The PDK used here is ASAP7 with modified .lib files: the timing, capacitance and power values were changed, while the .lef, .gds and wire RC files are unchanged. All results below are for the modified .lib, and differ from what the original PDK gives.

### src/rtl/product_accumulator.sv
// ============================================================================
// product_accumulator: sums a stream of unsigned products into one result per group.
// Rev 1.0. Clamp on overflow instead of wrap when PRODUCT_ACC_SATURATE_EN is defined.
// ============================================================================
`default_nettype none

module product_accumulator #(
  parameter int PRODW     = 16,
  parameter int ACCW      = 24,
  parameter int MAX_TERMS = 16,
  parameter int CNTW      = $clog2(MAX_TERMS + 1)
) (
  input  logic             i_clk,
  input  logic             i_rst_n,
  input  logic             i_valid,
  output logic             o_ready,
  input  logic [PRODW-1:0] i_product,
  input  logic             i_last,
  input  logic             i_clear,
  output logic             o_valid,
  input  logic             i_ready,
  output logic [ACCW-1:0]  o_acc,
  output logic [CNTW-1:0]  o_count,
  output logic             o_overflow
);

  typedef enum logic [1:0] {
    IDLE  = 2'd0,
    ACCUM = 2'd1,
    HOLD  = 2'd2
  } state_t;

  localparam logic [CNTW-1:0] C_MAX_CNT = CNTW'(MAX_TERMS);

  state_t            r_state;
  logic [ACCW-1:0]   r_acc;
  logic [CNTW-1:0]   r_count;
  logic              r_ovf;

  state_t            w_state_nxt;
  logic [ACCW-1:0]   w_acc_nxt;
  logic [CNTW-1:0]   w_count_nxt;
  logic              w_ovf_nxt;

  logic              w_accept;
  logic [ACCW-1:0]   w_base_acc;
  logic [CNTW-1:0]   w_base_cnt;
  logic              w_base_ovf;
  logic [ACCW:0]     w_sum;
  logic              w_carry;
  logic [ACCW-1:0]   w_acc_add;
  logic [CNTW-1:0]   w_cnt_inc;
  logic              w_close;

  assign o_ready  = (r_state != HOLD);
  assign w_accept = i_valid & o_ready;

  // A clear coinciding with an accept starts the group fresh with this product.
  assign w_base_acc = i_clear ? '0 : r_acc;
  assign w_base_cnt = i_clear ? '0 : r_count;
  assign w_base_ovf = i_clear ? 1'b0 : r_ovf;

  assign w_sum     = {1'b0, w_base_acc} + (ACCW+1)'(i_product);
  assign w_carry   = w_sum[ACCW];
  assign w_cnt_inc = w_base_cnt + CNTW'(1);
  assign w_close   = i_last | (w_cnt_inc == C_MAX_CNT);

`ifdef PRODUCT_ACC_SATURATE_EN
  // Once clamped, any further nonzero term carries again, so the clamp persists.
  assign w_acc_add = w_carry ? {ACCW{1'b1}} : w_sum[ACCW-1:0];
`else
  assign w_acc_add = w_sum[ACCW-1:0];
`endif

  always_comb begin
    w_state_nxt = r_state;
    w_acc_nxt   = r_acc;
    w_count_nxt = r_count;
    w_ovf_nxt   = r_ovf;
    case (r_state)
      HOLD: begin
        if (i_ready) begin
          w_state_nxt = IDLE;
          w_acc_nxt   = '0;
          w_count_nxt = '0;
          w_ovf_nxt   = 1'b0;
        end
      end
      IDLE, ACCUM: begin
        if (w_accept) begin
          w_acc_nxt   = w_acc_add;
          w_count_nxt = w_cnt_inc;
          w_ovf_nxt   = w_base_ovf | w_carry;
          w_state_nxt = w_close ? HOLD : ACCUM;
        end else if (i_clear) begin
          w_state_nxt = IDLE;
          w_acc_nxt   = '0;
          w_count_nxt = '0;
          w_ovf_nxt   = 1'b0;
        end
      end
      default: begin
        w_state_nxt = IDLE;
        w_acc_nxt   = '0;
        w_count_nxt = '0;
        w_ovf_nxt   = 1'b0;
      end
    endcase
  end

  always_ff @(posedge i_clk) begin
    if (!i_rst_n) begin
      r_state <= IDLE;
      r_acc   <= '0;
      r_count <= '0;
      r_ovf   <= 1'b0;
    end else begin
      r_state <= w_state_nxt;
      r_acc   <= w_acc_nxt;
      r_count <= w_count_nxt;
      r_ovf   <= w_ovf_nxt;
    end
  end

  assign o_valid    = (r_state == HOLD);
  assign o_acc      = r_acc;
  assign o_count    = r_count;
  assign o_overflow = r_ovf;

endmodule

`default_nettype wire

### config.mk
export PLATFORM = asap7
export DESIGN_NAME = product_accumulator
export DESIGN_NICKNAME = d
export VERILOG_FILES = /design/src/rtl/product_accumulator.sv
export SDC_FILE = /design/constraint.sdc
export NUM_CORES = 1
export LEC_CHECK = 0
export ABC_AREA = 0
export ABC_CLOCK_PERIOD_IN_PS = 940
export BC_NLDM_LIB_FILES = /design/modified/asap7sc7p5t_AO_RVT_FF_nldm_211120.lib /design/modified/asap7sc7p5t_INVBUF_RVT_FF_nldm_220122.lib /design/modified/asap7sc7p5t_OA_RVT_FF_nldm_211120.lib /design/modified/asap7sc7p5t_SIMPLE_RVT_FF_nldm_211120.lib /design/modified/asap7sc7p5t_SEQ_RVT_FF_nldm_220123.lib
export BUFFER_PORTS_ARGS = -buffer_cell BUFx2_ASAP7_75t_R
export CAP_MARGIN = 20
export CORE_ASPECT_RATIO = 1.4
export CORE_MARGIN = 1.5
export CORE_UTILIZATION = 63
export CORNER = BC
export DETAILED_ROUTE_END_ITERATION = 12
export GPL_TIMING_DRIVEN = 0
export PLACE_DENSITY = 0.93
export SKIP_LAST_GASP = 1
export SYNTH_ARGS = -nofsm -noshare
export SYNTH_HDL_FRONTEND = slang
export SYNTH_SLANG_ARGS = --single-unit
### constraint.sdc
# times in ps, capacitances in fF
create_clock -name i_clk -period 940 [get_ports i_clk]
set_input_delay 0 -clock i_clk [delete_from_list [all_inputs] [get_ports i_clk]]
set_output_delay 0 -clock i_clk [all_outputs]
set_load 5 [all_outputs]
### asap7_excerpts/config.mk
# Excerpt of asap7/config.mk
# The design's config.mk overrides what is set with ?=.
export DONT_USE_CELLS          = *x1p*_ASAP7* *xp*_ASAP7*
export DONT_USE_CELLS          += SDF* ICG*
export PLACE_DENSITY ?= 0.60
export MIN_ROUTING_LAYER       ?= M2
export MIN_CLK_ROUTING_LAYER   ?= M4
export MAX_ROUTING_LAYER       ?= M7
### asap7_excerpts/tech.lef
# Excerpt of asap7/lef/asap7_tech_1x_201209.lef
LAYER M2
  TYPE ROUTING ;
  DIRECTION HORIZONTAL ;
  WIDTH 0.018 ;
  PITCH 0.045 0.036 ;
END M2
LAYER M3
  TYPE ROUTING ;
  DIRECTION VERTICAL ;
  PITCH 0.036 ;
  WIDTH 0.018 ;
END M3
LAYER M4
  TYPE ROUTING ;
  DIRECTION HORIZONTAL ;
  PITCH 0.048 ;
  WIDTH 0.024 ;
END M4
LAYER M5
  TYPE ROUTING ;
  DIRECTION VERTICAL ;
  PITCH 0.048 ;
  WIDTH 0.024 ;
END M5
LAYER M6
  TYPE ROUTING ;
  DIRECTION HORIZONTAL ;
  PITCH 0.064 ;
  WIDTH 0.032 ;
END M6
LAYER M7
  TYPE ROUTING ;
  DIRECTION VERTICAL ;
  PITCH 0.064 ;
  WIDTH 0.032 ;
  TYPE ROUTING ;
  DIRECTION VERTICAL ;
END M7
# Excerpt of asap7/lef/asap7sc7p5t_28_R_1x_220121a.lef
SITE asap7sc7p5t
  CLASS CORE ;
  SIZE 0.054 BY 0.270 ;
END asap7sc7p5t
### asap7_excerpts/setRC.tcl
# Excerpt of asap7/setRC.tcl
# kohm/um and fF/um, for estimates until the routed wires are extracted.
set_layer_rc -layer M2 -resistance 4.62311E-02 -capacitance 1.84542E-01
set_layer_rc -layer M3 -resistance 3.63251E-02 -capacitance 1.53955E-01
set_layer_rc -layer M4 -resistance 2.03083E-02 -capacitance 1.89434E-01
set_layer_rc -layer M5 -resistance 1.93005E-02 -capacitance 1.71593E-01
set_layer_rc -layer M6 -resistance 1.18619E-02 -capacitance 1.76146E-01
set_layer_rc -layer M7 -resistance 1.25311E-02 -capacitance 1.47030E-01
set_wire_rc -signal -resistance 3.23151E-02 -capacitance 1.73323E-01
set_wire_rc -clock -resistance 5.13971E-02 -capacitance 1.44549E-01
### asap7_excerpts/modified/cells.lib
/* Modified .lib (not the original ASAP7 values) */
/* An excerpt, not the whole library; the values are the modified ones that the flow read. Cells:
   for some kinds of gate, the type with the most instances after synthesis of the first run. Some
   cells of the worst setup path after layout of the first run are included. Some of that path's
   arcs have their delay table, with only the index points near the path's slews and loads. Of an
   arc's conditions, only those that set its delay on the path are kept. The other tables are
   samples, cut to their first index points. Units and nominal conditions, the same in each file,
   are given once. Other cells, attributes and tables are omitted. */
/* /design/modified/asap7sc7p5t_AO_RVT_FF_nldm_211120.lib (modified) */
library (asap7sc7p5t_AO_RVT_FF_nldm_211120) {
  delay_model : table_lookup;
  capacitive_load_unit (1,ff);
  leakage_power_unit : "1pW";
  time_unit : "1ps";
  voltage_unit : "1V";
  input_threshold_pct_fall : 50;
  input_threshold_pct_rise : 50;
  nom_voltage : 0.77;
  output_threshold_pct_fall : 50;
  output_threshold_pct_rise : 50;
  slew_lower_threshold_pct_fall : 10;
  slew_lower_threshold_pct_rise : 10;
  slew_upper_threshold_pct_fall : 90;
  slew_upper_threshold_pct_rise : 90;
  lu_table_template (delay_template_7x7_x1) {
    variable_1 : input_net_transition;
    variable_2 : total_output_net_capacitance;
  }
  power_lut_template (power_template_7x7_x1) {
    variable_1 : input_transition_time;
    variable_2 : total_output_net_capacitance;
  }
  cell (AO21x1_ASAP7_75t_R) {
    area : 0.08748;
    leakage_power () {
      value : 52.4897;
    }
    pin (Y) {
      direction : output;
      function : "(A1 * A2) + (B)";
      timing () {
        related_pin : "A2";
        timing_sense : positive_unate;
        timing_type : combinational;
        cell_rise (delay_template_7x7_x1) {
          index_1 ("5, 10");
          index_2 ("2.88, 5.76");
          values ( \
            "24.5334, 34.6158", \
            "26.3458, 36.4348" \
          );
        }
      }
      internal_power () {
        related_pin : "B";
        when : "(!A1 * !A2)";
        rise_power (power_template_7x7_x1) {
          index_1 ("5, 10, 20");
          index_2 ("0.72, 1.44, 2.88");
          values ( \
            "0.110861, 0.116076, 0.120599", \
            "0.105538, 0.10983, 0.114511", \
            "0.102421, 0.106311, 0.111255" \
          );
        }
      }
    }
    pin (A1) {
      direction : input;
      capacitance : 0.632408;
    }
    pin (A2) {
      direction : input;
      capacitance : 0.646856;
    }
    pin (B) {
      direction : input;
      capacitance : 0.647152;
    }
  }
}
/* /design/modified/asap7sc7p5t_INVBUF_RVT_FF_nldm_220122.lib (modified) */
library (asap7sc7p5t_INVBUF_RVT_FF_nldm_211120) {
  lu_table_template (delay_template_7x7_x1) {
    variable_1 : input_net_transition;
    variable_2 : total_output_net_capacitance;
  }
  cell (BUFx2_ASAP7_75t_R) {
    area : 0.0729;
    leakage_power () {
      value : 46.9684;
    }
    pin (Y) {
      direction : output;
      function : "A";
      timing () {
        related_pin : "A";
        timing_sense : positive_unate;
        timing_type : combinational;
        cell_fall (delay_template_7x7_x1) {
          index_1 ("10, 20, 40, 80");
          index_2 ("5.76, 11.52, 23.04, 46.08");
          values ( \
            "18.7179, 24.8944, 36.8859, 60.7157", \
            "21.5098, 27.6487, 39.6337, 63.4793", \
            "25.9714, 32.191, 44.1913, 68.0173", \
            "32.1236, 38.5154, 50.4837, 74.2721" \
          );
        }
      }
    }
    pin (A) {
      direction : input;
      capacitance : 0.669369;
    }
  }
  cell (BUFx3_ASAP7_75t_R) {
    area : 0.08748;
    pin (Y) {
      direction : output;
      function : "A";
      timing () {
        related_pin : "A";
        timing_sense : positive_unate;
        timing_type : combinational;
        cell_fall (delay_template_7x7_x1) {
          index_1 ("10, 20, 40");
          index_2 ("5.76, 11.52");
          values ( \
            "16.1183, 20.3899", \
            "18.8644, 23.1475", \
            "23.1655, 27.5328" \
          );
        }
      }
    }
    pin (A) {
      direction : input;
      capacitance : 0.804475;
    }
  }
  cell (BUFx6f_ASAP7_75t_R) {
    area : 0.1458;
    pin (Y) {
      direction : output;
      function : "A";
      timing () {
        related_pin : "A";
        timing_sense : positive_unate;
        timing_type : combinational;
        cell_fall (delay_template_7x7_x1) {
          index_1 ("5, 10");
          index_2 ("5.76, 11.52, 23.04");
          values ( \
            "11.8308, 14.27, 18.5971", \
            "13.3358, 15.7931, 20.1114" \
          );
        }
      }
    }
    pin (A) {
      direction : input;
      capacitance : 1.54647;
    }
  }
  cell (INVx1_ASAP7_75t_R) {
    area : 0.04374;
    leakage_power () {
      value : 13.6988;
    }
    pin (Y) {
      direction : output;
      function : "!A";
      timing () {
        related_pin : "A";
        timing_sense : negative_unate;
        timing_type : combinational;
        cell_rise (delay_template_7x7_x1) {
          index_1 ("5, 10");
          index_2 ("0.72, 1.44, 2.88");
          values ( \
            "5.61139, 7.74504, 11.9231", \
            "7.20825, 9.56193, 13.7211" \
          );
        }
      }
    }
    pin (A) {
      direction : input;
      capacitance : 0.902505;
    }
  }
}
/* /design/modified/asap7sc7p5t_OA_RVT_FF_nldm_211120.lib (modified) */
library (asap7sc7p5t_OA_RVT_FF_nldm_211120) {
  lu_table_template (delay_template_7x7_x1) {
    variable_1 : input_net_transition;
    variable_2 : total_output_net_capacitance;
  }
  cell (OA211x2_ASAP7_75t_R) {
    area : 0.11664;
    pin (Y) {
      direction : output;
      function : "(A1 * B * C) + (A2 * B * C)";
      timing () {
        related_pin : "B";
        timing_sense : positive_unate;
        timing_type : combinational;
        when : "(A1 * !A2 * C)";
        cell_rise (delay_template_7x7_x1) {
          index_1 ("5, 10, 20");
          index_2 ("1.44, 2.88");
          values ( \
            "23.7825, 27.2022", \
            "24.9956, 28.4142", \
            "27.5364, 30.9556" \
          );
        }
      }
    }
    pin (A1) {
      direction : input;
      capacitance : 0.649399;
    }
    pin (A2) {
      direction : input;
      capacitance : 0.684503;
    }
    pin (B) {
      direction : input;
      capacitance : 0.52442;
    }
    pin (C) {
      direction : input;
      capacitance : 0.536713;
    }
  }
  cell (OA21x2_ASAP7_75t_R) {
    area : 0.10206;
    leakage_power () {
      value : 68.6679;
    }
    pin (Y) {
      direction : output;
      function : "(A1 * B) + (A2 * B)";
    }
    pin (A1) {
      direction : input;
      capacitance : 0.742028;
    }
    pin (A2) {
      direction : input;
      capacitance : 0.778188;
    }
    pin (B) {
      direction : input;
      capacitance : 0.763585;
    }
  }
}
/* /design/modified/asap7sc7p5t_SIMPLE_RVT_FF_nldm_211120.lib (modified) */
library (asap7sc7p5t_SIMPLE_RVT_FF_nldm_250407) {
  lu_table_template (delay_template_7x7) {
    variable_1 : input_net_transition;
    variable_2 : total_output_net_capacitance;
  }
  power_lut_template (power_template_7x7) {
    variable_1 : input_transition_time;
    variable_2 : total_output_net_capacitance;
  }
  cell (AND2x2_ASAP7_75t_R) {
    area : 0.08748;
    cell_leakage_power : 43.867;
    leakage_power () {
      value : 43.867;
    }
    pin (Y) {
      direction : output;
      function : "(A * B)";
      timing () {
        related_pin : "A";
        timing_sense : positive_unate;
        timing_type : combinational;
        cell_rise (delay_template_7x7) {
          index_1 ("5, 10, 20");
          index_2 ("1.44, 2.88, 5.76");
          values ( \
            "17.5918, 20.604, 25.8001", \
            "18.766, 21.7753, 26.9646", \
            "20.8615, 23.8868, 29.0915" \
          );
        }
      }
    }
    pin (A) {
      direction : input;
      capacitance : 0.786083;
    }
    pin (B) {
      direction : input;
      capacitance : 0.802045;
    }
  }
  cell (FAx1_ASAP7_75t_R) {
    area : 0.20412;
    pin (CON) {
      direction : output;
      function : "(!A * !B) + (!A * !CI) + (!B * !CI)";
      timing () {
        related_pin : "B";
        timing_sense : negative_unate;
        timing_type : combinational;
        when : "(!A * CI)";
        cell_rise (delay_template_7x7) {
          index_1 ("10, 20, 40");
          index_2 ("1.44, 2.88");
          values ( \
            "17.3783, 23.8592", \
            "19.9148, 26.4422", \
            "25.0217, 31.8124" \
          );
        }
      }
    }
    pin (SN) {
      direction : output;
      function : "(A * B * !CI) + (A * !B * CI) + (!A * B * CI) + (!A * !B * !CI)";
    }
    pin (A) {
      direction : input;
      capacitance : 1.83895;
    }
    pin (B) {
      direction : input;
      capacitance : 2.01778;
    }
    pin (CI) {
      direction : input;
      capacitance : 1.48616;
    }
  }
  cell (MAJx2_ASAP7_75t_R) {
    area : 0.13122;
    cell_leakage_power : 101.935;
    leakage_power () {
      value : 101.935;
    }
    pin (Y) {
      direction : output;
      function : "(A * B) + (A * C) + (B * C)";
    }
    pin (A) {
      direction : input;
      capacitance : 0.59408;
    }
    pin (B) {
      direction : input;
      capacitance : 1.12563;
    }
    pin (C) {
      direction : input;
      capacitance : 0.969354;
    }
  }
  cell (NAND2x1_ASAP7_75t_R) {
    area : 0.08748;
    cell_leakage_power : 33.5905;
    leakage_power () {
      value : 33.5905;
    }
    pin (Y) {
      direction : output;
      function : "(!A) + (!B)";
      timing () {
        related_pin : "A";
        timing_sense : negative_unate;
        timing_type : combinational;
        cell_rise (delay_template_7x7) {
          index_1 ("5, 10, 20");
          index_2 ("0.72, 1.44, 2.88");
          values ( \
            "8.22024, 10.3426, 14.4683", \
            "9.95762, 12.0927, 16.2464", \
            "13.032, 15.5724, 19.8898" \
          );
        }
      }
    }
    pin (A) {
      direction : input;
      capacitance : 0.992662;
    }
    pin (B) {
      direction : input;
      capacitance : 0.994106;
    }
  }
  cell (NOR2x1_ASAP7_75t_R) {
    area : 0.08748;
    cell_leakage_power : 16.973;
    leakage_power () {
      value : 16.973;
    }
    pin (Y) {
      direction : output;
      function : "(!A * !B)";
      timing () {
        related_pin : "A";
        timing_sense : negative_unate;
        timing_type : combinational;
        cell_rise (delay_template_7x7) {
          index_1 ("5, 10");
          index_2 ("0.72, 1.44, 2.88");
          values ( \
            "5.90341, 7.54702, 10.7617", \
            "6.96379, 8.65986, 11.8906" \
          );
        }
      }
    }
    pin (A) {
      direction : input;
      capacitance : 1.08944;
    }
    pin (B) {
      direction : input;
      capacitance : 1.10419;
    }
  }
  cell (OR2x2_ASAP7_75t_R) {
    area : 0.08748;
    cell_leakage_power : 53.3995;
    leakage_power () {
      value : 53.3995;
    }
    pin (Y) {
      direction : output;
      function : "(A) + (B)";
      timing () {
        related_pin : "A";
        timing_sense : positive_unate;
        timing_type : combinational;
        cell_fall (delay_template_7x7) {
          index_1 ("20, 40");
          index_2 ("1.44, 2.88, 5.76");
          values ( \
            "23.8488, 26.7715, 31.646", \
            "27.9423, 30.9624, 35.9699" \
          );
        }
      }
    }
    pin (A) {
      direction : input;
      capacitance : 0.551154;
    }
    pin (B) {
      direction : input;
      capacitance : 0.54916;
    }
  }
  cell (XNOR2x2_ASAP7_75t_R) {
    area : 0.16038;
    cell_leakage_power : 98.7936;
    leakage_power () {
      value : 98.7936;
    }
    pin (Y) {
      direction : output;
      function : "(A * B) + (!A * !B)";
      timing () {
        related_pin : "A";
        timing_sense : non_unate;
        timing_type : combinational;
        cell_rise (delay_template_7x7) {
          index_1 ("5, 10");
          index_2 ("1.44, 2.88, 5.76");
          values ( \
            "18.4544, 20.4724, 24.0954", \
            "19.4827, 21.5055, 25.1249" \
          );
        }
      }
      internal_power () {
        related_pin : "B";
        rise_power (power_template_7x7) {
          index_1 ("5, 10");
          index_2 ("1.44, 2.88");
          values ( \
            "1.06345, 1.08023", \
            "1.05329, 1.06906" \
          );
        }
      }
    }
    pin (A) {
      direction : input;
      capacitance : 1.04977;
    }
    pin (B) {
      direction : input;
      capacitance : 0.98391;
    }
  }
}
/* /design/modified/asap7sc7p5t_SEQ_RVT_FF_nldm_220123.lib (modified) */
library (asap7sc7p5t_SEQ_RVT_FF_nldm_220123) {
  lu_table_template (delay_template_7x7) {
    variable_1 : input_net_transition;
    variable_2 : total_output_net_capacitance;
  }
  power_lut_template (passive_power_template_7x1) {
    variable_1 : input_transition_time;
  }
  cell (DFFHQNx1_ASAP7_75t_R) {
    area : 0.2916;
    leakage_power () {
      value : 117.544;
    }
    pin (QN) {
      direction : output;
      function : "IQN";
      timing () {
        related_pin : "CLK";
        timing_sense : non_unate;
        timing_type : rising_edge;
        cell_rise (delay_template_7x7) {
          index_1 ("5, 10, 20");
          index_2 ("0.72, 1.44, 2.88");
          values ( \
            "50.2948, 55.2584, 63.374", \
            "52.6384, 57.5428, 65.6676", \
            "56.4586, 61.4252, 69.5393" \
          );
        }
      }
    }
    pin (CLK) {
      direction : input;
      capacitance : 0.621192;
      internal_power () {
        when : "(!D * !QN)";
        fall_power (passive_power_template_7x1) {
          index_1 ("5, 10, 20");
          values ( \
            "0.766435, 0.760248, 0.754742" \
          );
        }
      }
    }
    pin (D) {
      direction : input;
      capacitance : 0.739406;
    }
    ff (IQN,IQNN) {
      clocked_on : "CLK";
      next_state : "!D";
    }
  }
}
Results with the modified .lib:
# --- After elaboration in Yosys (flattened, before gate mapping) ---
# Index checks and enable logic that the tools add are counted.
word_totals:
  wordCells: 35
  out_inout_bits: 32
  regBits: 32
  input_bits: 22
classes:
  eq_ne: 6
  n_bitwise: 3
  mux: 17
  n_reduce_logical: 3
  add_sub_neg: 2
op_table:
  columns: ["operator", "count"]
  rows:
  - ["2-to-1 mux 24 bit", 3]
  - ["one-hot mux 24 bit (2 select lines)", 1]
  - ["adder 24 x 16 -> 25 bit", 1]
  - ["2-to-1 mux 5 bit", 3]
  - ["one-hot mux 5 bit (2 select lines)", 1]
  - ["2-to-1 mux 2 bit", 4]
  - ["adder 5 x 1 -> 5 bit (second input constant)", 1]
  - ["== test 5 bit (second input constant)", 1]
  - ["one-hot mux 2 bit (2 select lines)", 1]
  - ["2-to-1 mux 1 bit", 3]
  - ["inequality test 3 bit (second input constant)", 1]
  - ["== test 2 x 1 -> 1 bit (second input constant)", 1]
  - ["== test 2 bit (second input constant)", 1]
  - ["logical NOT 2 bit", 1]
  - ["inequality test 2 x 1 -> 1 bit (second input constant)", 1]
  - ["inequality test 2 bit (second input constant)", 1]
  - ["bitwise OR 1 bit", 2]
  - ["one-hot mux 1 bit (2 select lines)", 1]
  - ["AND reduction 2 bit", 1]
  - ["OR reduction 2 bit", 1]
  - ["AND 1 bit", 1]

# --- Logic depth before layout (Yosys ltp) ---
# Gate-level depths: netlist of the first run.
depth:
  depth_word: 7
  ltp_mapped: 17
  mapped_depth_nobuf: 12

# --- Worst setup path before layout of the first run ---
# Ideal clock, no wire load.
synth_timing:
  kind: "input to register"
  from: "input port i_clear"
  to: "register r_acc[17] (netlist: o_acc[17])"
  setup_slack_ps: 524.2
  path_buffers: 6
  setup_time_ps: 16.4
  arrival_ps: 399.3
  required_time_ps: 923.6
  stages: 17
  path_cell_list: "BUFx6f > BUFx12f > BUFx3 > BUFx2 > BUFx2 > BUFx2 > OR2x2 > FAx1 > OR2x2 > OA211x2 > AO21x1 > AO211x2 > AOI21x1 > OA22x2 > OR2x2 > OA211x2 > AO21x1"
synth_via:
  elab_chain_len: 4
synth_rtl:
  columns: ["element", "line", "text"]
  rows:
  - ["start, declared", "19", "input logic i_clear,"]
  - ["2-to-1 mux 24 bit (*)", null, null]
  - ["adder 24 x 16 -> 25 bit", "63", "assign w_sum = {1'b0, w_base_acc} + (ACCW+1)'(i_product);"]
  - ["2-to-1 mux 24 bit (*)", "90", "if (w_accept) begin"]
  - ["one-hot mux 24 bit (2 select lines) (*)", "80", "case (r_state)"]
  - ["end signal, assigned", "119", "r_acc <= w_acc_nxt;"]
  - ["end, declared", "36", "logic [ACCW-1:0] r_acc;"]
# Every way passes the cells marked *; elsewhere a longest branch is shown, timed or not.
# A chain may end at the register's enable or synchronous reset.

# --- Worst setup path after layout of the first run ---
# Ends and elaborated chain as after synthesis.

# --- Use of the excerpt's cells after synthesis of the first run ---
synth_cells_by_type:
  columns: ["lib_cell", "count", "area_um2"]
  rows:
  - ["AO21x1", 51, 4.461]
  - ["INVx1", 47, 2.056]
  - ["DFFHQNx1", 32, 9.331]
  - ["AND2x2", 31, 2.712]
  - ["OA21x2", 29, 2.960]
  - ["BUFx2", 25, 1.822]
  - ["XNOR2x2", 20, 3.208]
  - ["NOR2x1", 20, 1.750]
  - ["OA211x2", 17, 1.983]
  - ["NAND2x1", 13, 1.137]
  - ["OR2x2", 12, 1.050]
  - ["MAJx2", 6, 0.787]
  - ["BUFx3", 3, 0.262]
  - ["FAx1", 1, 0.204]
  - ["BUFx6f", 1, 0.146]
  - ["other types (27)", 121, 15.061]
  - ["total", 429, 48.930]

# --- Cell delays on the worst setup path of the routed design of the first run ---
# With extracted wires. A load is pins plus wire; the timer also models wire resistance, so a delay can differ from the table's value at that load.
layout_launch:
  kind: "input to register"
  input_arrival_ps: 0.0
layout_arcs:
  columns: ["lib_cell", "pins", "edges", "wire_delay_in_ps", "in_slew_ps", "fanout", "load_fF", "arc_delay_ps"]
  rows:
  - ["BUFx6f", "A -> Y", "fall -> fall", 0.2, 0.5, 6, 9.17, 11.0]
  - ["BUFx12f", "A -> Y", "fall -> fall", 2.1, 12.7, 10, 11.93, 14.0]
  - ["BUFx3", "A -> Y", "fall -> fall", 1.7, 10.4, 10, 10.77, 18.2]
  - ["BUFx2", "A -> Y", "fall -> fall", 3.6, 23.4, 10, 9.45, 25.5]
  - ["BUFx2", "A -> Y", "fall -> fall", 1.6, 25.8, 10, 10.64, 27.1]
  - ["BUFx2", "A -> Y", "fall -> fall", 1.9, 28.9, 10, 12.11, 29.0]
  - ["OR2x2", "B -> Y", "fall -> fall", 1.0, 32.2, 1, 2.06, 29.3]
  - ["FAx1", "B -> CON", "fall -> rise", 0.1, 12.2, 3, 2.82, 24.1]
  - ["OR2x2", "B -> Y", "rise -> rise", 0.3, 40.1, 1, 0.71, 24.4]
  - ["OA211x2", "B -> Y", "rise -> rise", 0.1, 8.0, 1, 0.79, 23.0]
  - ["AO21x1", "A2 -> Y", "rise -> rise", 0.1, 9.9, 3, 3.36, 27.8]
  - ["AO211x2", "A1 -> Y", "rise -> rise", 0.5, 31.3, 1, 1.27, 36.0]
  - ["AOI21x1", "A2 -> Y", "rise -> fall", 0.2, 12.1, 3, 3.79, 17.7]
  - ["OA22x2", "B2 -> Y", "fall -> fall", 0.6, 29.0, 6, 5.71, 38.0]
  - ["OR2x2", "A -> Y", "fall -> fall", 1.4, 24.7, 3, 3.40, 28.6]
  - ["OA211x2", "C -> Y", "fall -> fall", 0.1, 15.9, 1, 0.72, 34.7]
  - ["AO21x1", "B -> Y", "fall -> fall", 0.1, 11.1, 1, 0.83, 21.8]
layout_capture:
  arrival_ps: 445.6
  required_time_ps: 975.0
  setup_slack_ps: 529.4

Results with the modified .lib:
==> results of run 1 <==
[metal layers]
layer | share of wire [%] | vias to the layer above | GRT usage (%)
M5 | 3.2 | 0 | 2.37
M2 | 33 | 2240 | 19.8
M6 | 0 | 0 | 0
M1 | - | 1625 | -
M4 | 8.6 | 54 | 1.94
M3 | 56 | 305 | 23.8
M7 | 0 | - | 0
[through the flow]
step	utilization [%]	std cells
3_5_place_dp	71.4	547
3_3_place_gp	71.4	547
6_report	72.4	557
5_1_grt	72.4	557
2_1_floorplan	-	429
4_1_cts	72.4	557
[where the power goes]
part / switching [mW] / internal [mW]
logic: 0.0345 / 0.0263
registers: 0.00361 / 0.0567
clock network: 0.0206 / 0.0137
[kinds of logic after synthesis]
| group | after synthesis | share of synthesized area (%) |
|---|---|---|
| AOI/OAI and AO/OA | 161 | 36.6 |
| and+or+nand+nor | 124 | 24.0 |
| buffers and inverters | 78 | 9.42 |
| DFF | 32 | 19.1 |
| xor gates and xnor gates | 27 | 8.88 |
| adders and majority gates | 7 | 2.03 |
[worst max-delay path, cell delays in order]
cell,delay (ps)
BUFx6f,11
BUFx12f,14
BUFx3,18
BUFx2,26
BUFx2,27
BUFx2,29
OR2x2,29
FAx1,24
OR2x2,24
OA211x2,23
AO21x1,28
AO211x2,36
AOI21x1,18
OA22x2,38
OR2x2,29
OA211x2,35
AO21x1,22
[state kept, by name, indices dropped and copies added, names as in the netlist]
name,flops
o_count,5
r_state,2
o_acc,24
o_overflow,1
[layout make-up]
class / count / area share, %
plain buffers: 30 / 4.53
clock buffers: 8 / 1.14
inverters: 48 / 3.85
multi-input cells: 319 / 63.6
flip-flops and latches: 32 / 17.0
well taps: 76 / 4.03
repair buffers: 44 / 5.83
[path summary, 6_finish.rpt]
check                         start  cells after the start                     end  slack (ps)
max                         i_clear                     17  o_acc[17]$_SDFFE_PN0P_         529
min                         i_ready                      3  o_acc[17]$_SDFFE_PN0P_           2
max reg2reg   o_acc[0]$_SDFFE_PN0P_                     12  o_acc[10]$_SDFFE_PN0P_         558
min reg2reg  o_acc[18]$_SDFFE_PN0P_                      1  o_acc[18]$_SDFFE_PN0P_          68
[cell usage after synthesis, types with 3 or more instances]
master	n	area (um2)
AO21x1	51	4.46
MAJx2	6	0.787
AO32x1	18	2.10
AO22x1	4	0.525
OA21x2	29	2.96
BUFx3	3	0.262
AOI21x1	11	1.28
OR4x1	4	0.408
DFFHQNx1	32	9.33
NAND2x1	13	1.14
OR3x1	8	0.700
BUFx2	25	1.82
OAI21x1	10	1.17
AND4x1	11	1.12
OR2x2	12	1.05
XNOR2x2	20	3.21
AND2x2	31	2.71
OA211x2	17	1.98
AO221x1	3	0.437
XOR2x2	6	0.962
NOR3x1	6	0.962
AND3x1	13	1.14
AOI211x1	5	0.875
OR5x1	3	0.350
OAI22x1	6	0.875
NOR2x1	20	1.75
INVx1	47	2.06
==> impl_metrics.tcl, run 1 <==
set metrics [dict create \
    timing_worst_setup_path_type "in -> reg" \
    post-route-period-util_pct 43.7 \
    wl_per_cell_um 2.08 \
    drive_gt1_share_pct 44.1 \
    design_area_um2 55.0 \
    clock_sinks 32 \
    grt_usage_pct 10.0 \
    io_buffers 42 \
    fmax_mhz 2440 \
    worst_pin_slew_ps 83.2 \
    diodes 0 \
    place_ws_ps 487 \
    drt_pass1_iterations 5 \
    grt_pass1_wl_um 1870 \
    critPathCaptureType "register" \
    setup_viol 0 \
    final_cell_mix "BUFx2 (76), AO21x1 (51), INVx1 (47)" \
    relSlewSlack_pct 74.0 \
    yosys_warnings 1 \
    core_region_area_um2 75.9 \
    std_cell_rows 38 \
    cts_hold_buf 2 \
    first_global_vias 3936 \
    syn_inst 429 \
    tns_ps 0 \
    fin_ws_ps 529 \
    htree_levels 2 \
    hold_ws_ps 1.53 \
    total_leakage_power_nw 21.2 \
    drt-m2-wl_um 378 \
    dp_hpwl_um 918 \
    drtAntennaViolNets 0 \
    wl_m4_um 100 \
    cts-root-buf "BUFx2" \
    synth.distinct_cells 42 \
    hold_violations 0 \
    crit_fanout 10 \
    required_ps 975 \
    syn_area_per_cell_um2 0.114 \
    cts_resized 0 \
    globalplace.congestion 0.569 \
    cts_buffer_depth 2 \
    ys_ff_latch 32 \
    max_cap_viol_count 0 \
    die_width_um 10.4 \
    start_kind "primary input" \
    crit_arrival_ps 446 \
    areaGrowthSynthToFinish_pct 12.4 \
    cts_setup_buffers 0 \
    peakVddDrop_mv 0.794 \
    dieArea_um2 140 \
    drc_errors 0 \
    grt-ovfl-total 0 \
    mostFrequentLayoutCell "BUFx2" \
    fillers 419 \
    synthesis.nets 452 \
    avgViaCountPerCell 7.58 \
    yosysSeqAreaShare_pct 19.1 \
    nets 503 \
    async_flop_share_pct 0 \
    cts_buffers 5 \
    period_needed_ps 411 \
    clock_latency_ps 36 \
    run_status "finished, final reports clean" \
    chipHeight_um 13.4 \
    p_total_uw 155 \
    p_per_area_nw_per_um2 2830 \
    cts_tree "done" \
    routed-via-count 4224 \
    hold_path.class "in -> reg" \
    drt_iter0_markers 110 \
    totalWireLength_um 1160 \
    dpl-instance-area_um2 54.2 \
    multi_input_area_um2 35.0 \
    dr_wl_m3_um 645 \
    rsz0062_at_grt "no" \
    boundaryPins 54 \
    synth_ff_type "DFFHQNx1" \
    grt_max_degree 11 \
    regArea_um2 9.33 \
    fin_skew_ps 3.05 \
    slew_violations 0 \
    clkTransAtPathRegs_ps 22 \
    start_util_pct 64.5 \
    syn-cell-area_um2 48.9 \
]
(Power assumes the default switching activity.)
==> run 2: changes to the inputs <==
Settings changed: ABC_CLOCK_PERIOD_IN_PS 940 to 340, CORE_UTILIZATION 63 to 53, PLACE_DENSITY 0.93 to 0.84.
Clock period 940 ps to 340 ps, I/O delays scaled along.
Results with the modified .lib:
==> impl_metrics.tcl, run 2 (synthesis gave the netlist of run 1 again) <==
set metrics [dict create \
    run_status "finished, violations left" \
    violations "setup timing" \
    min_to "o_acc[15]$_SDFFE_PN0P_" \
    fin_skew_ps 2.67 \
    max_cap_viol_count 0 \
    hp-start "i_rst_n" \
    timing_worst_setup_path_type "reg -> reg" \
    cts_buffer_depth 2 \
    post-route-period-util_pct 103 \
    nets 519 \
    mostFrequentLayoutCell "BUFx2" \
    timing.rr.end "o_acc[10]$_SDFFE_PN0P_" \
    design_area_um2 58.1 \
    drt_pass1_iterations 4 \
    hold_depth 4 \
    routed-via-count 4277 \
    crit_arrival_ps 372 \
    required_ps 363 \
    cts-root-buf "BUFx4" \
    r2r_cells 12 \
    hold_violations 0 \
    grt_max_degree 12 \
    hold_ws_ps 4.98 \
    start_util_pct 54.6 \
    worst_pin_slew_ps 80.4 \
    ff2ff_setup_slack_ps -9 \
    core_region_area_um2 89.7 \
    die_width_um 11.1 \
    avgViaCountPerCell 7.39 \
    dieArea_um2 160 \
    period_needed_ps 349 \
    rsz0062_at_grt "yes" \
    grt_usage_pct 8.95 \
    areaGrowthSynthToFinish_pct 18.8 \
    io_buffers 42 \
    fmax_mhz 2860 \
    htree_levels 2 \
    first_global_vias 3969 \
    dpl-instance-area_um2 55.4 \
    timing.rr.start "o_acc[0]$_SDFFE_PN0P_" \
    clkTransAtPathRegs_ps 18 \
    cts_tree "done" \
    grt_pass1_wl_um 1900 \
    cts_buffers 5 \
    setup_viol 10 \
    boundaryPins 54 \
    dp_hpwl_um 913 \
    grt-ovfl-total 0 \
    p_per_area_nw_per_um2 8550 \
    globalplace.congestion 0.604 \
    std_cell_rows 41 \
    drt_iter0_markers 143 \
    final_cell_mix "BUFx2 (67), AO21x1 (49), INVx1 (43)" \
    hold_path.class "in -> reg" \
    diodes 0 \
    chipHeight_um 14.4 \
    relSlewSlack_pct 74.9 \
    wl_per_cell_um 2.08 \
    start_kind "register" \
    totalWireLength_um 1210 \
    peakVddDrop_mv 2.95 \
    fin_ws_ps -9.24 \
    drive_gt1_share_pct 48.1 \
    drtAntennaViolNets 0 \
    drc_errors 0 \
    largest_reg_flops 24 \
    slew_violations 0 \
    clock_latency_ps 38 \
    total_leakage_power_nw 23.2 \
    crit_fanout 3 \
    fillers 518 \
    clock_sinks 32 \
    critPathCaptureType "register" \
]
==> run 2: changes by cell type in the layout (fill, tap and decap cells not counted), moves of 4 or more <==
cell	delta
BUFx12f	+5
BUFx2	-9
BUFx3	+13
BUFx4	+5
DFFHQNx1	-4
DFFHQNx2	+4
INVx1	-4
INVx2	+5
==> run 2: layout make-up <==
cell class	count	area (um2)	share of cell area [%]
Clock buffer	6	0.948	1.63
Clock inverter	2	0.131	0.226
Inverter	48	2.17	3.74
Buffer	30	3.35	5.77
Tap cell	82	2.39	4.11
Multi-Input combinational cell	319	35.1	60.4
Sequential cell	32	9.39	16.2
Timing Repair Buffer	60	4.65	8.00
==> run 2: critical path: stages, from the launching register on <==
cell and delay (ps):
DFFHQNx2 71, NOR2x2 12, NAND2x2 12, FAx1 15
OR2x2 23, OA211x2 30, AO21x2 28, AO21x2 28
AND3x1 19, AOI211x1 21, XNOR2x2 24, AO221x1 23
AO32x1 26
==> run 2: worst max-delay path by stage <==
stage | to | from | depth (start not counted) | slack [ps]
after detailed placement | o_acc[17]$_SDFFE_PN0P_ | i_clear | 17 | -56
final | o_acc[10]$_SDFFE_PN0P_ | o_acc[0]$_SDFFE_PN0P_ | 12 | -9
after global placement | o_acc[17]$_SDFFE_PN0P_ | i_clear | 17 | -53
after CTS | o_acc[10]$_SDFFE_PN0P_ | o_acc[0]$_SDFFE_PN0P_ | 12 | -8
after floorplan | o_acc[17]$_SDFFE_PN0P_ | i_clear | 17 | -24
after global routing | o_acc[10]$_SDFFE_PN0P_ | o_acc[0]$_SDFFE_PN0P_ | 12 | -17
==> run 2: per-stage QoR <==
step                cells  utilization, %  power (mW)  TNS, ps  worst slack [ps]
CTS                   575            64.4       0.495    -18.7             -8.12
detailed placement    553            61.8       0.345     -381             -55.9
floorplan             429               -       0.317    -68.9             -23.6
global route          579            64.8       0.508     -127             -16.6
global placement      553            61.8       0.343     -339             -52.6
finish                579            64.8       0.497    -37.6             -9.24
==> run 2: layer usage <==
layer,part of all wire (%),up-vias,routed length [um],track usage (%)
M4,9.7,43,117,1.89
M5,3.7,0,45,2.62
M1,-,1657,-,-
M6,0,0,0,0
M2,33,2279,399,18.6
M7,0,-,0,0
M3,53,298,643,19.9
==> run 2: power by group <==
part	internal, mW	leakage [nW]	switching [mW]
clock network	0.0839	0.486	0.0648
registers	0.158	4.21	0.00907
logic	0.0823	18.5	0.0989
total	0.324	23.2	0.173
==> run 2: timing repair <==
item / 4_1_cts / 5_1_grt
resized for setup: 2 / 0
cloned: 0 / 0
setup endpoints to repair: 14 / 16
pin swaps: 8 / 13
setup buffers: 11 / 4
hold endpoints to repair: 7 / 0
hold buffers: 3 / 0
==> run 3: changes to the inputs <==
Settings changed: BUFFER_PORTS_ARGS -buffer_cell BUFx2_ASAP7_75t_R to -buffer_cell BUFx4_ASAP7_75t_R.
Results with the modified .lib:
==> impl_metrics.tcl, run 3 (synthesis gave the netlist of run 1 again) <==
set metrics [dict create \
    pwr-share-comb_pct 41.1 \
    htree_levels 2 \
    areaGrowthSynthToFinish_pct 21.5 \
    boundaryPins 54 \
    max_cap_viol_count 0 \
    total_leakage_power_nw 24.2 \
    post-route-period-util_pct 104 \
    globalplace.congestion 0.608 \
    critPathCaptureType "register" \
    clock_latency_ps 38 \
    largest_reg_flops 24 \
    totalWireLength_um 1200 \
    p_total_uw 464 \
    io_buffers 42 \
    drc_errors 0 \
    required_ps 361 \
    clock_sinks 32 \
    setup_viol 9 \
    clkTransAtPathRegs_ps 17 \
    die_width_um 11.1 \
    crit_arrival_ps 374 \
    drtAntennaViolNets 0 \
    worst_pin_slew_ps 80.4 \
    relSlewSlack_pct 74.9 \
    cts-root-buf "BUFx4" \
    dp_hpwl_um 922 \
    wl_per_cell_um 2.06 \
    start_util_pct 54.6 \
    p_sw_share_pct 36.7 \
    p_sw_uw 170 \
    fmax_mhz 2830 \
    rsz0062_at_grt "yes" \
    avgViaCountPerCell 7.43 \
    drt_iter0_markers 175 \
    crit_fanout 4 \
    drive_gt1_share_pct 49.3 \
    slew_violations 0 \
    core_region_area_um2 89.7 \
    dpl-instance-area_um2 56.6 \
    dieArea_um2 160 \
    first_global_vias 3982 \
    violations "setup timing" \
    grt_usage_pct 8.94 \
    chipHeight_um 14.4 \
    cts_buffer_depth 2 \
    std_cell_rows 41 \
    drt_pass1_iterations 4 \
    grt_max_degree 11 \
    diodes 0 \
    fin_skew_ps 2.94 \
    p_per_area_nw_per_um2 7810 \
    design_area_um2 59.5 \
    cts_tree "done" \
    nets 523 \
    p_seq_share_pct 35.9 \
    period_needed_ps 353 \
    peakVddDrop_mv 3.35 \
    cts_buffers 5 \
    hold_violations 0 \
    run_status "finished, violations left" \
    start_kind "register" \
    fin_ws_ps -13.1 \
    hold_ws_ps 1.89 \
    power_frac_clock_pct 23.0 \
    final_cell_mix "AO21x1 (47), BUFx4 (47), INVx1 (42)" \
    timing_worst_setup_path_type "reg -> reg" \
    routed-via-count 4333 \
    hold_path.class "in -> reg" \
    internal_power_uw 294 \
    grt-ovfl-total 0 \
    grt_pass1_wl_um 1900 \
]
## run 3: path summary, 6_finish.rpt
path,start,end,slack (ps),cells past startpoint
setup / recovery,o_acc[0]$_SDFFE_PN0P_,o_overflow$_SDFFE_PN0P_,-13,12
setup reg to reg,o_acc[0]$_SDFFE_PN0P_,o_overflow$_SDFFE_PN0P_,-13,12
hold / removal,i_last,r_state[0]$_SDFFE_PN0P_,2,4
hold reg to reg,o_acc[18]$_SDFFE_PN0P_,o_acc[18]$_SDFFE_PN0P_,70,1
## run 3: power by group through the flow
stage	sequential [mW]	combinational (mW)	clock, mW
global placement	0.173	0.176	0
CTS	0.167	0.185	0.106
global route	0.167	0.197	0.111
floorplan	0.172	0.145	0
detailed placement	0.173	0.178	0
finish	0.167	0.191	0.107
## run 3: per-layer routing
layer | up-vias | GRT usage, % | wire length, um
M1 | 1664 | - | -
M2 | 2331 | 18.4 | 398
M3 | 284 | 20.1 | 646
M4 | 54 | 1.69 | 111
M5 | 0 | 2.72 | 45
M6 | 0 | 0 | 0
M7 | - | 0 | 0
## run 3: area by class of cell
class                           count  area (um2)
Buffer                             30        3.35
Inverter                           48        2.19
Sequential cell                    32        9.40
Fill cell                         486        30.2
Clock inverter                      2       0.131
Timing Repair Buffer               64        6.31
Tap cell                           82        2.39
Multi-Input combinational cell    319        35.1
Clock buffer                        6       0.583
## run 3: repair_timing
action / CTS / global route
hold buffers: 1 / 0
resized for setup: 2 / 4
setup endpoints to repair: 14 / 16
setup buffers: 10 / 12
cloned: 0 / 0
endpoints found under the hold margin: 7 / 0
pin swaps: 13 / 16
## run 3: per-stage QoR
| stage | cells | TNS (ps) | setup WS [ps] | util, % |
|---|---|---|---|---|
| after floorplan | 429 | -68.9 | -23.6 | - |
| final | 583 | -66.3 | -13.1 | 66.3 |
| after CTS | 572 | -47.4 | -9.29 | 65.2 |
| after detailed placement | 553 | -372 | -54.2 | 63.2 |
| after global placement | 553 | -344 | -53.0 | 63.2 |
| after global routing | 583 | -131 | -19.0 | 66.3 |
## run 3: critical path, stage by stage, from the launching register on
cell	delay, ps
DFFHQNx2	72
NOR2x2	12
NAND2x2	8
FAx1	18
OR2x2	25
OA211x2	23
AO21x2	24
AO211x2	30
AOI21x1	21
OA22x2	33
BUFx6f	14
OR5x1	40
AOI21x1	14
